<file path="src/rtl/jtbubl_sndcomm.sv">
`default_nettype none
// +--------------------------------------------------------------------------+
// | jtbubl_sndcomm : main/sound CPU mailbox with NMI and timed sound reset   |
// | Revision 1.0                                                             |
// +--------------------------------------------------------------------------+
module jtbubl_sndcomm #(
  parameter int RST_LEN = 16
) (
  input  logic       clk24,
  input  logic       rst_n,
  input  logic       cen,
  input  logic       main_cs,
  input  logic       main_wrn,
  input  logic [1:0] main_addr,
  input  logic [7:0] main_din,
  output logic [7:0] main_dout,
  input  logic       snd_cs,
  input  logic       snd_wrn,
  input  logic       snd_addr,
  input  logic [7:0] snd_din,
  output logic [7:0] snd_dout,
  output logic       snd_nmi_n,
  output logic       snd_rst
);

  localparam int CW = $clog2(RST_LEN + 1);

  logic [7:0]    cmd, reply;
  logic          cmd_pend, reply_pend, ovr, nmi_en, rst_req;
  logic [CW-1:0] cnt;

  logic       main_wr_l, main_rd_l, main_arm;
  logic [1:0] main_rd_addr;
  logic       snd_wr_l, snd_rd_l, snd_arm;
  logic       snd_rd_addr;

  logic main_wr, main_rd, snd_wr, snd_rd;
  logic main_wr_ev, main_rd_ev, snd_wr_ev, snd_rd_ev;
  logic cmd_set, cmd_clr, reply_set, reply_clr, ovr_set, ovr_clr;

  always_comb begin
    main_wr    = main_cs & ~main_wrn;
    main_rd    = main_cs &  main_wrn;
    snd_wr     = snd_cs  & ~snd_wrn;
    snd_rd     = snd_cs  &  snd_wrn;
    // arm stays low until a bus is seen idle, so an access straddling rst_n is ignored
    main_wr_ev = main_wr & ~main_wr_l & main_arm;
    main_rd_ev = ~main_rd & main_rd_l & main_arm;
    snd_wr_ev  = snd_wr & ~snd_wr_l & snd_arm & ~snd_rst;
    snd_rd_ev  = ~snd_rd & snd_rd_l & snd_arm & ~snd_rst;
    cmd_set    = main_wr_ev & (main_addr == 2'd0);
    cmd_clr    = snd_rd_ev & (snd_rd_addr == 1'b0);
    reply_set  = snd_wr_ev & (snd_addr == 1'b0);
    reply_clr  = main_rd_ev & (main_rd_addr == 2'd0);
    ovr_set    = cmd_set & cmd_pend;
    ovr_clr    = main_rd_ev & (main_rd_addr == 2'd1);
  end

  always_ff @(posedge clk24 or negedge rst_n) begin
    if (!rst_n) begin
      main_wr_l    <= 1'b0;
      main_rd_l    <= 1'b0;
      main_arm     <= 1'b0;
      main_rd_addr <= 2'd0;
      snd_wr_l     <= 1'b0;
      snd_rd_l     <= 1'b0;
      snd_arm      <= 1'b0;
      snd_rd_addr  <= 1'b0;
    end else begin
      main_wr_l <= main_wr;
      main_rd_l <= main_rd;
      main_arm  <= main_arm | ~main_cs;
      snd_wr_l  <= snd_wr;
      snd_rd_l  <= snd_rd;
      snd_arm   <= snd_arm | ~snd_cs;
      if (main_rd) main_rd_addr <= main_addr;
      if (snd_rd)  snd_rd_addr  <= snd_addr;
    end
  end

  // Set beats clear on every flag when both land in the same cycle
  always_ff @(posedge clk24 or negedge rst_n) begin
    if (!rst_n) begin
      cmd        <= 8'd0;
      reply      <= 8'd0;
      cmd_pend   <= 1'b0;
      reply_pend <= 1'b0;
      ovr        <= 1'b0;
      nmi_en     <= 1'b0;
      rst_req    <= 1'b1;
    end else begin
      if (cmd_set) cmd <= main_din;
      if (reply_set) reply <= snd_din;
      if (main_wr_ev && main_addr == 2'd3) rst_req <= main_din[0];
      cmd_pend   <= cmd_set   | (cmd_pend   & ~cmd_clr);
      reply_pend <= reply_set | (reply_pend & ~reply_clr);
      ovr        <= ovr_set   | (ovr        & ~ovr_clr);
      if (snd_rst) begin
        nmi_en <= 1'b0;
      end else if (snd_wr_ev && snd_addr == 1'b1) begin
        if (snd_din[0])      nmi_en <= 1'b0;
        else if (snd_din[1]) nmi_en <= 1'b1;
      end
    end
  end

  // Counter is held loaded while the request is active, so each release restarts it
  always_ff @(posedge clk24 or negedge rst_n) begin
    if (!rst_n) begin
      snd_rst   <= 1'b1;
      cnt       <= CW'(RST_LEN);
      snd_nmi_n <= 1'b1;
    end else begin
      if (rst_req) begin
        snd_rst <= 1'b1;
        cnt     <= CW'(RST_LEN);
      end else if (snd_rst) begin
        if (cnt == '0) snd_rst <= 1'b0;
        else if (cen)  cnt     <= cnt - 1'b1;
      end
      snd_nmi_n <= ~(cmd_pend & nmi_en & ~snd_rst);
    end
  end

  always_comb begin
    main_dout = 8'hFF;
    if (main_cs) begin
      case (main_addr)
        2'd0:    main_dout = reply;
        2'd1:    main_dout = {5'b0, ovr, reply_pend, cmd_pend};
        default: main_dout = 8'hFF;
      endcase
    end
    snd_dout = 8'hFF;
    if (snd_cs) snd_dout = snd_addr ? {6'b0, reply_pend, cmd_pend} : cmd;
  end

endmodule
`default_nettype wire

</file>
<file path="config.mk">
export PLATFORM = ihp-sg13g2
export DESIGN_NAME = jtbubl_sndcomm
export DESIGN_NICKNAME = d
export VERILOG_FILES = /design/src/rtl/jtbubl_sndcomm.sv
export SDC_FILE = /design/constraint.sdc
export NUM_CORES = 1
export LEC_CHECK = 0
export CAP_MARGIN = 25
export CORE_MARGIN = 17
export CORE_UTILIZATION = 49
export CTS_CLUSTER_DIAMETER = 60
export DETAILED_ROUTE_END_ITERATION = 10
export DONT_BUFFER_PORTS = 1
export MAX_ROUTING_LAYER = Metal4
export PLACE_DENSITY = 0.7
export SYNTH_ARGS = -nofsm -noshare
export SYNTH_HDL_FRONTEND = slang
export SYNTH_SLANG_ARGS = --single-unit
</file>
<file path="constraint.sdc">
create_clock -name clk24 -period 1.5 [get_ports clk24]
set_input_delay 0.15 -clock clk24 [delete_from_list [all_inputs] [get_ports clk24]]
set_output_delay 0.15 -clock clk24 [all_outputs]
set_load 0.005 [all_outputs]
</file>
Word-level counts from Yosys, hierarchy flattened

Cells that the tools add are included.

Register bits: 37
Bits of input ports: 26
Output and inout bits: 18
Word-level logic and storage cells: 94

Add/sub/neg operators: 1
Equality and inequality tests: 4
Multiplexer cells: 15
Bitwise gates (word level): 45
Reduce and logical (&&, ||, !) cells: 11

Operator list:

| kind                | number |
|---|---|
| $and 1x1->1         | 25 |
| $mux 8              | 3 |
| $mux 5              | 4 |
| $pmux 8 s2          | 1 |
| $not 1->1           | 15 |
| $mux 1              | 7 |
| $reduce_bool 2->1   | 3 |
| $logic_not 5->1     | 1 |
| $or 1x1->1          | 5 |
| $sub 5x1->5 const B | 1 |
| $eq 2x1->1 const B  | 2 |
| $logic_not 2->1     | 2 |
| $reduce_and 3->1    | 1 |
| $reduce_bool 3->1   | 1 |
| $eq 2x2->1 const B  | 1 |
| $logic_and 1x1->1   | 2 |
| $ne 2x2->1 const B  | 1 |
| $reduce_and 2->1    | 1 |

Depth between registers and ports, before layout

Gate-level depths: netlist of the first run.

Depth in word-level cells: 9
Gate-level depth with buffers: 4

Worst setup path before layout of the first run

No wires, ideal clock.

Path kind: input -> register
From: input port snd_cs
To: register reply[0]
Library setup time: 0.122 ns
Data arrival time: 0.767 ns
Required time: 1.378 ns
Slack: 0.611 ns
Stages: 4
Path buffers: 0
Cell sequence: nor2b_2 > nand2b_2 > nor3_2 > mux2_1

Cells in the longest elaborated chain, start to end: 5

RTL lines:

| element                  | line | text |
|---|---|---|
| start: declaration       | 17   | `input logic snd_cs,` |
| $and 1x1->1              | 44   | `snd_wr = snd_cs & ~snd_wrn;` |
| $and 1x1->1 (3 in a row) | 49   | `snd_wr_ev = snd_wr & ~snd_wr_l & snd_arm & ~snd_rst;` |
| $and 1x1->1              | 53   | `reply_set = snd_wr_ev & (snd_addr == 1'b0);` |
| end signal: assignment   | 93   | `if (reply_set) reply <= snd_din;` |
| end: declaration         | 28   | `logic [7:0] cmd, reply;` |

Every way passes these cells.
A chain may end at the register's enable or synchronous reset.

Worst setup path after layout of the first run

From: input port snd_wrn
To: register reply[4]

Cells in the longest elaborated chain, start to end: 6

RTL lines:

| element                  | line | text |
|---|---|---|
| start: declaration       | 18   | `input logic snd_wrn,` |
| $not 1->1                | 44   |  |
| $and 1x1->1              | 44   |  |
| net snd_wr               | 37   | `logic main_wr, main_rd, snd_wr, snd_rd;` |
| $and 1x1->1 (3 in a row) | 49   |  |
| $and 1x1->1              | 53   |  |

The timed path passes the listed nets, and every way through them passes these cells.

==> flow_summary.toml, run 1 <==
[clock_tree]
post-cts-setup-buffer-count = 0
tritoncts = "done"
ctsHtreeMaxLevel = 3
cts_buffers = 9
cts-root-to-sink-buffers = 2
clk_pin_slew_ns = 0.04
cts.root.buffer_cell = "sg13g2_buf_4"
worst_skew_pair.late_latency_ns = 0.22
tritoncts_num_sinks = 37

[power]
cellInternalPower_mw = 1.80
power.leakage_nw = 184
pwr_density_cell_nw_per_um2 = 681
power.combinational.fraction = 0.082
seq_power_share = 0.713
fin_total_pwr_mw = 2.16
worst_ir_drop_vdd_v = 0.00557
clock_power_share = 0.205
switching_power_mw = 0.360
switching_share = 0.166

[drt]
drt_first_iter_violations = 90
postRouteWirelength_mm = 5.03
wl_metal3_mm = 2.12
metal4WireLength_um = 60
final_antenna_net_count = 0
vias = 1107
metal2Wirelength_mm = 2.84
drt_pass1_iterations = 4
detail_route.drc_violations = 0
detail_route.vias_per_cell = 6.51
routedWlPerCell_um = 29.6

[final_layout]
finalNetCount = 195
layout.cell_area.non_filler_um2 = 3180
antenna_cells = 0
areaGrowthSynthToFinish_pct = 5.67
drive_above_1_share = 0.0765
utilization = 0.540

[global_routing]
wire_length_of_the_first_global_routing_pass_mm = 7.98
grt_use_total = 0.0839
initial_antenna_violation_count = 0
globalRoute.totalOverflow = 0
grt_max_degree = 38
first_global_vias = 1173

[min_path]
min_delay_path_depth = 1
min_path_type = "input port to register"
hold_end = "snd_arm$_DFF_PN0_"
hp-start = "snd_cs"

[synth]
synthTopCellsByArea = "sg13g2_dfrbpq_1, sg13g2_mux2_1, sg13g2_o21ai_1"
synth_area_um2 = 3010
yosys.cell_count.top_type = "sg13g2_dfrbpq_1"
post_synth_most_frequent_cells = "sg13g2_dfrbpq_1, sg13g2_o21ai_1, sg13g2_inv_1, sg13g2_mux2_1, sg13g2_nand2_1"
synthesis.instances = 157
ys_seq_area_frac = 0.603
yosys_top_cell_by_area = "sg13g2_dfrbpq_1"
ys_types = 22
yosys.area.top_type_share = 0.603
net_count_after_synthesis = 183
synth.yosys.warnings = 1
dominantRegCellSynth = "sg13g2_dfrbpq_1"
synth.avg_cell_area_um2 = 19.1
yosys_register_bits = 37

[worst_setup_path]
cp_max_fo = 8
r2r_cells = 4
worst_reg2reg_path_endpoint = "cmd[3]$_DFFE_PN0P_"
timing.critical_path.from_type = "input port"
worst_r2r_startpoint = "main_arm$_DFF_PN0_"
worst-setup-path-type = "input port to register"
critPathArrivalTime_ns = 1.21
r2r_slack_ns = 0.47
setup.worst_path.end_class = "register"
crit_required_ns = 1.60

[place]
placement.setup.worst_slack_ns = 0.485
post_dp_cell_area_um2 = 3000
place.gp.congestion = 0.710
place.detailed.hpwl_mm = 3.80
count_of_port_buffers_added_during_placement = 0

[sta]
relSlewSlack = 0.895
max_fanout_violation_count = 0
finalCriticalPeriod_ns = 1.11
setup_viol = 0
timing_worst_slew_pin_value_ns = 0.262
grt_setup_unrepaired = "false"
layout_worst_path_cycle_share = 0.737
timing.final.ws_setup_ns = 0.394
setup-tns-final_ns = 0
slew_violations = 0
hold_viol_final = 0
clock-skew-final_ns = 0.00610
max_freq_ghz = 0.904

[floorplan]
die_width_um = 112
ios = 44
start_util = 0.511
design.die.area_um2 = 12600
nWellTaps = 0
floorplan.rows = 20
design.core.area_um2 = 5880
die-height_um = 112

[job]
timing.max_cap.violations = 0

[status]
outcome = "finished clean"
[kinds of logic after synthesis]
| family | after synthesis | share of synthesized area |
|---|---|---|
| muxes | 18 | 0.109 |
| AOI/OAI and AO/OA | 26 | 0.0785 |
| DFF | 37 | 0.603 |
| xor gates and xnor gates | 1 | 0.00483 |
| buffers and inverters | 25 | 0.0483 |
| and+or+nand+nor | 50 | 0.157 |
[cells in the final DEF, fill, tap and decap left out]
cell                  Yosys  final
sg13g2_nand2b_2           1      1
sg13g2_nand4_1            1      1
sg13g2_mux2_1            18     18
sg13g2_nand2b_1           9      9
sg13g2_nand3_1            9      9
sg13g2_buf_1              3      3
sg13g2_and2_1             2      2
sg13g2_o21ai_1           25     25
sg13g2_nand3b_1           3      3
sg13g2_dfrbpq_1          37     37
sg13g2_nor4_1             2      2
sg13g2_nor2_1             1      1
sg13g2_nor2b_2            2      2
sg13g2_nand2_1           12     12
sg13g2_nor3_1             3      3
sg13g2_dlygate4sd3_1      0      2
sg13g2_nor3_2             1      1
sg13g2_inv_1             21     24
sg13g2_buf_4              0      9
sg13g2_or4_1              1      1
sg13g2_a21oi_1            1      1
sg13g2_xor2_1             1      1
sg13g2_nor2b_1            3      3
[critical path, stage by stage]
cell and delay [ns]:
sg13g2_dlygate4sd3_1 0.37, sg13g2_nor2b_2 0.07, sg13g2_nand2b_2 0.07, sg13g2_nor3_2 0.09
sg13g2_buf_1 0.23, sg13g2_mux2_1 0.21
[state kept, by name, indices dropped and copies added (netlist names), 2 cells and up]
| signal | cells |
|---|---|
| reply | 8 |
| main_rd_addr | 2 |
| cnt | 5 |
| cmd | 8 |
[area by class of cell]
class	instances	area [um2]
clock buffers	9	131
clock inverters	3	16.3
fillers	319	2700
inverters	21	114
multi-input cells	95	1050
flip-flops and latches	37	1810
repair buffers	5	54.4
[metal layers]
layer,share of wire,global-route usage
Metal2,0.57,0.160
Metal3,0.42,0.0899
Metal4,0.012,0
Metal5,0,-
[how the worst max path moves through the flow]
stage,from,end,slack (ns),cells past startpoint
after floorplan,snd_cs,reply[0]$_DFFE_PN0P_,0.61,4
after detailed placement,snd_rst$_DFF_PN1_,reply[3]$_DFFE_PN0P_,0.48,4
after global routing,snd_wrn,reply[4]$_DFFE_PN0P_,0.33,6
final,snd_wrn,reply[4]$_DFFE_PN0P_,0.39,6
after global placement,snd_rst$_DFF_PN1_,reply[4]$_DFFE_PN0P_,0.51,4
after CTS,snd_wrn,reply[3]$_DFFE_PN0P_,0.39,6
[per-stage QoR]
step | instances | hold WS [ns]
detailed placement | 156 | 0.217
finish | 170 | 0.0102
CTS | 170 | 0.00336
floorplan | 157 | 0.209
global placement | 156 | 0.213
global route | 170 | 0.00114
[power groups by stage]
| stage | Combinational (mW) | Clock (mW) | Sequential, mW |
|---|---|---|---|
| after floorplan | 0.150 | 0 | 1.54 |
| after global placement | 0.164 | 0 | 1.55 |
| after detailed placement | 0.174 | 0 | 1.56 |
| after CTS | 0.177 | 0.455 | 1.54 |
| after global routing | 0.195 | 0.497 | 1.56 |
| final | 0.177 | 0.444 | 1.54 |
[what timing repair did]
item,CTS,global route
hold buffers,2,0
gates resized for setup,0,0
endpoints found under the hold margin,2,0
No activity file was read; power rests on OpenSTA's default activity.
==> inputs of run 2 (changes only) <==
==> constraint.sdc (replaced) <==
create_clock -name clk24 -period 1.2 [get_ports clk24]
set_input_delay 0.12 -clock clk24 [delete_from_list [all_inputs] [get_ports clk24]]
set_output_delay 0.12 -clock clk24 [all_outputs]
set_load 0.005 [all_outputs]
==> flow_summary.toml, run 2 (same netlist as run 1, synthesis figures left out) <==
[sta]
setup-tns-final_ns = 0
grt_setup_unrepaired = "false"
relSlewSlack = 0.732
max_fanout_violation_count = 2
max_freq_ghz = 0.915
clock-skew-final_ns = 0.00468
finalCriticalPeriod_ns = 1.09
setup_viol = 0
hold_viol_final = 0
timing_worst_slew_pin_value_ns = 0.672
slew_violations = 0
layout_worst_path_cycle_share = 0.911
timing.final.ws_setup_ns = 0.107
timing.hold.ws_ns = 0.0239

[drt]
postRouteWirelength_mm = 5.23
vias = 1134
drt_pass1_iterations = 4
detail_route.vias_per_cell = 6.41
final_antenna_net_count = 0
detail_route.drc_violations = 0
drt_first_iter_violations = 63
routedWlPerCell_um = 29.5

[floorplan]
die_width_um = 112
design.die.area_um2 = 12600
die-height_um = 112
design.core.area_um2 = 5880
start_util = 0.511
nWellTaps = 0
ios = 44
floorplan.rows = 20

[final_layout]
nFillCells = 308
layout.cell_area.non_filler_um2 = 3290
drive_above_1_share = 0.0734
antenna_cells = 0
finalNetCount = 202
layout_top_registers = "cmd x8, reply x8, cnt x5"
layout_common_cells = "sg13g2_dfrbpq_1, sg13g2_o21ai_1, sg13g2_inv_1, sg13g2_mux2_1, sg13g2_nand2_1"
areaGrowthSynthToFinish_pct = 9.47
utilization = 0.560
layout_commonest_cell = "sg13g2_dfrbpq_1"

[clock_tree]
post_cts.resized_instances = 0
cts-root-to-sink-buffers = 2
post-cts-setup-buffer-count = 0
clk_pin_slew_ns = 0.04
tritoncts_num_sinks = 37
cts_buffers = 9
cts.root.buffer_cell = "sg13g2_buf_4"
worst_skew_pair.late_latency_ns = 0.22
ctsHtreeMaxLevel = 3
tritoncts = "done"

[worst_setup_path]
setup.worst_path.end_class = "register"
timing.critical_path.from_type = "input port"
crit_slowest_cell = "sg13g2_dlygate4sd3_1"
critPathArrivalTime_ns = 1.20
cp_max_fo = 11
crit_path_leading_delay_family = "buffers and inverters"
worst-setup-path-type = "input port to register"
critPathBufInv = 2
critical_path.max_stage_delay_ns = 0.35
crit_required_ns = 1.30
timing.critical_path.cells = "dlygate4sd3_1 -> nor2b_2 -> nand2b_2 -> nor3_2 -> buf_1 -> mux2_1"
r2r_slack_ns = 0.19

[job]
timing.max_cap.violations = 0

[global_routing]
grt_use_total = 0.0841
wire_length_of_the_first_global_routing_pass_mm = 7.93
first_global_vias = 1164
globalRoute.totalOverflow = 0
initial_antenna_violation_count = 0
grt_max_degree = 38

[place]
post_dp_cell_area_um2 = 3000
count_of_port_buffers_added_during_placement = 0
place.gp.congestion = 0.701
place.detailed.hpwl_mm = 3.83
placement.setup.worst_slack_ns = 0.178

[min_path]
min_path_type = "input port to register"

[status]
outcome = "finished with violations"
failing_checks = "max-fanout violations"

[power]
power.leakage_nw = 182
pwr_density_cell_nw_per_um2 = 831
worst_ir_drop_vdd_v = 0.00721
==> run 2: cell count changes in the layout (fill, tap and decap cells not counted), sizes merged <==
cell,delta
dlygate4sd3,+7
==> run 2: report_power, final <==
part / total, mW / switching [mW] / internal [mW]
sequential: 1.93 / 0.0722 / 1.86
clock: 0.555 / 0.273 / 0.282
combinational: 0.250 / 0.120 / 0.130
==> run 2: layer usage <==
layer,global-route usage,vias to the layer above,wire [um]
Metal5,-,-,0
Metal1,-,593,-
Metal4,0.00115,0,92
Metal2,0.162,521,2860
Metal3,0.0875,20,2270
==> run 2: final cells by class <==
type                    instances  area (um2)  area share
clock buffers                   9         131      0.0397
clock inverters                 3        16.3     0.00496
inverters                      21         114      0.0347
multi-input cells              95        1050       0.319
flip-flops and latches         37        1810       0.551
repair buffers                 12         169      0.0513
==> run 2: path summary, 6_finish.rpt <==
path                       depth (start not counted)               start              endpoint
setup / recovery                                   6              snd_cs  reply[6]$_DFFE_PN0P_
hold / removal                                     1         main_din[4]    cmd[4]$_DFFE_PN0P_
setup reg to reg                                   4  main_arm$_DFF_PN0_    cmd[3]$_DFFE_PN0P_
hold reg to reg                                    2  nmi_en$_DFFE_PN0P_   snd_nmi_n$_DFF_PN1_
min in group asynchronous                          1               rst_n    cmd[0]$_DFFE_PN0P_
max in group asynchronous                          1               rst_n    cnt[1]$_DFFE_PN0P_
==> run 2: timing repair <==
item / 4_1_cts / 5_1_grt
endpoints found under the hold margin: 5 / 25
setup endpoints to repair: 0 / 0
hold buffers: 6 / 3
==> run 2: worst register-to-register path, stage by stage, from the launching register on <==
cell,delay (ns)
sg13g2_dfrbpq_1,0.20
sg13g2_nor2b_1,0.14
sg13g2_nand3_1,0.17
sg13g2_buf_1,0.21
sg13g2_mux2_1,0.18
==> run 2: through the flow <==
| stage | power, mW | instances |
|---|---|---|
| floorplan | 2.11 | 157 |
| global placement | 2.15 | 156 |
| detailed placement | 2.16 | 156 |
| CTS | 2.72 | 174 |
| global route | 2.84 | 177 |
| finish | 2.73 | 177 |
==> inputs of run 3 (changes only) <==
--- a/config.mk
+++ b/config.mk
@@ -6,6 +6,7 @@
 export NUM_CORES = 1
 export LEC_CHECK = 0
 export CAP_MARGIN = 25
+export CORE_ASPECT_RATIO = 1.1
 export CORE_MARGIN = 17
 export CORE_UTILIZATION = 49
 export CTS_CLUSTER_DIAMETER = 60
==> flow_summary.toml, run 3 (same netlist as run 1, synthesis figures left out) <==
[floorplan]
ios = 44
floorplan.rows = 21
die_width_um = 109
design.core.area_um2 = 5910
nWellTaps = 0
start_util = 0.509
die-height_um = 116
design.die.area_um2 = 12600

[place]
count_of_port_buffers_added_during_placement = 0
place.detailed.hpwl_mm = 3.62
post_dp_cell_area_um2 = 3000
place.gp.congestion = 0.735

[clock_tree]
clk_pin_slew_ns = 0.04
ctsHtreeMaxLevel = 3
worst_skew_pair.late_latency_ns = 0.21
cts.root.buffer_cell = "sg13g2_buf_4"
post_cts.resized_instances = 0
tritoncts = "done"
tritoncts_num_sinks = 37
cts_buffers = 9
post-cts-setup-buffer-count = 0
cts-root-to-sink-buffers = 2

[worst_setup_path]
critical_path.max_stage_delay_ns = 0.35
cp_max_fo = 11
worst-setup-path-type = "input port to register"
r2r_slack_ns = 0.18
worst_reg2reg_path_endpoint = "cmd[4]$_DFFE_PN0P_"
setup.worst_path.end_class = "register"
timing.critical_path.cells = "dlygate4sd3_1 -> nor2b_2 -> nand2b_2 -> nor3_2 -> buf_1 -> mux2_1"
r2r_cells = 4
timing.critical_path.from_type = "input port"
crit_slowest_cell = "sg13g2_dlygate4sd3_1"
worst_r2r_startpoint = "main_arm$_DFF_PN0_"
crit_required_ns = 1.30
critPathArrivalTime_ns = 1.20

[drt]
metal2Wirelength_mm = 2.74
detail_route.drc_violations = 0
vias = 1116
postRouteWirelength_mm = 5.03
final_antenna_net_count = 0
detail_route.vias_per_cell = 6.23
metal4WireLength_um = 71
drt_pass1_iterations = 4
wl_metal3_mm = 2.22
drt_first_iter_violations = 73
routedWlPerCell_um = 28.1

[sta]
relSlewSlack = 0.895
max_freq_ghz = 0.909
max_fanout_violation_count = 0
setup-tns-final_ns = 0
slew_violations = 0
timing_worst_slew_pin_value_ns = 0.263
finalCriticalPeriod_ns = 1.10
setup_viol = 0
hold_viol_final = 0
layout_worst_path_cycle_share = 0.916
clock-skew-final_ns = 0.00362
grt_setup_unrepaired = "false"

[global_routing]
grt_use_total = 0.0811
globalRoute.totalOverflow = 0
grt_max_degree = 38
initial_antenna_violation_count = 0
wire_length_of_the_first_global_routing_pass_mm = 7.82
first_global_vias = 1166

[power]
power.leakage_nw = 180
pwr_density_cell_nw_per_um2 = 815
worst_ir_drop_vdd_v = 0.0138

[final_layout]
layout.cell_area.non_filler_um2 = 3320
drive_above_1_share = 0.0726
layout_common_cells = "sg13g2_dfrbpq_1, sg13g2_o21ai_1, sg13g2_inv_1, sg13g2_mux2_1, sg13g2_nand2_1"
layout_top_registers = "cmd x8, reply x8, cnt x5"
sequential_cell_area_um2 = 1810
finalNetCount = 204
nFillCells = 313
areaGrowthSynthToFinish_pct = 10.6
antenna_cells = 0
multiInputGateArea_um2 = 1050
layout_commonest_cell = "sg13g2_dfrbpq_1"

[min_path]
min_path_type = "input port to async pin"

[status]
outcome = "finished clean"

[job]
timing.max_cap.violations = 0
run 3: cell types whose count changed in the layout (fill, tap and decap cells not counted), sizes merged:
cell and change:
dlygate4sd3 +2
run 3: report_power, final:
group	internal, mW	switching (mW)
clock	0.282	0.260
combinational	0.133	0.108
sequential	1.86	0.0689
run 3: worst max-delay path, delay by kind of cell:
| kind | cells | cell delay (ns) |
|---|---|---|
| muxes | 1 | 0.21 |
| and+or+nand+nor | 3 | 0.29 |
| buffers and inverters | 2 | 0.58 |
run 3: how the worst max path moves through the flow:
stage | startpoint | endpoint | slack [ns] | cells past startpoint
after global placement | snd_rst$_DFF_PN1_ | reply[6]$_DFFE_PN0P_ | 0.21 | 4
final | snd_cs | reply[3]$_DFFE_PN0P_ | 0.10 | 6
after global routing | snd_cs | reply[3]$_DFFE_PN0P_ | 0.05 | 6
after floorplan | snd_rst$_DFF_PN1_ | reply[0]$_DFFE_PN0P_ | 0.32 | 3
after detailed placement | main_arm$_DFF_PN0_ | cmd[2]$_DFFE_PN0P_ | 0.18 | 4
after CTS | snd_wrn | reply[3]$_DFFE_PN0P_ | 0.12 | 6
run 3: layout make-up:
type	count	area share
clock inverters	3	0.00491
repair buffers	14	0.0606
clock buffers	9	0.0393
inverters	21	0.0344
multi-input cells	95	0.316
flip-flops and latches	37	0.545
run 3: per-layer routing:
layer   vias to the layer above  track usage  share of wire
Metal1                      596            -              -
Metal2                      500        0.150           0.54
Metal3                       20       0.0901           0.44
Metal4                        0     0.000381          0.014
Metal5                        -            -              0
run 3: timing repair:
action                     CTS  global route
setup endpoints to repair    0             0
hold buffers                 5             6
hold endpoints to repair     5             5
run 3: stage by stage:
step | setup WS (ns) | std cells | power (mW) | hold WS (ns) | utilization
after floorplan | 0.316 | 157 | 2.11 | 0.179 | -
final | 0.100 | 179 | 2.71 | 0.00789 | 0.563
after CTS | 0.123 | 173 | 2.71 | 0.00162 | 0.546
after detailed placement | 0.178 | 156 | 2.16 | 0.185 | 0.508
after global placement | 0.210 | 156 | 2.15 | 0.183 | 0.508
after global routing | 0.0529 | 179 | 2.81 | 0.00182 | 0.563
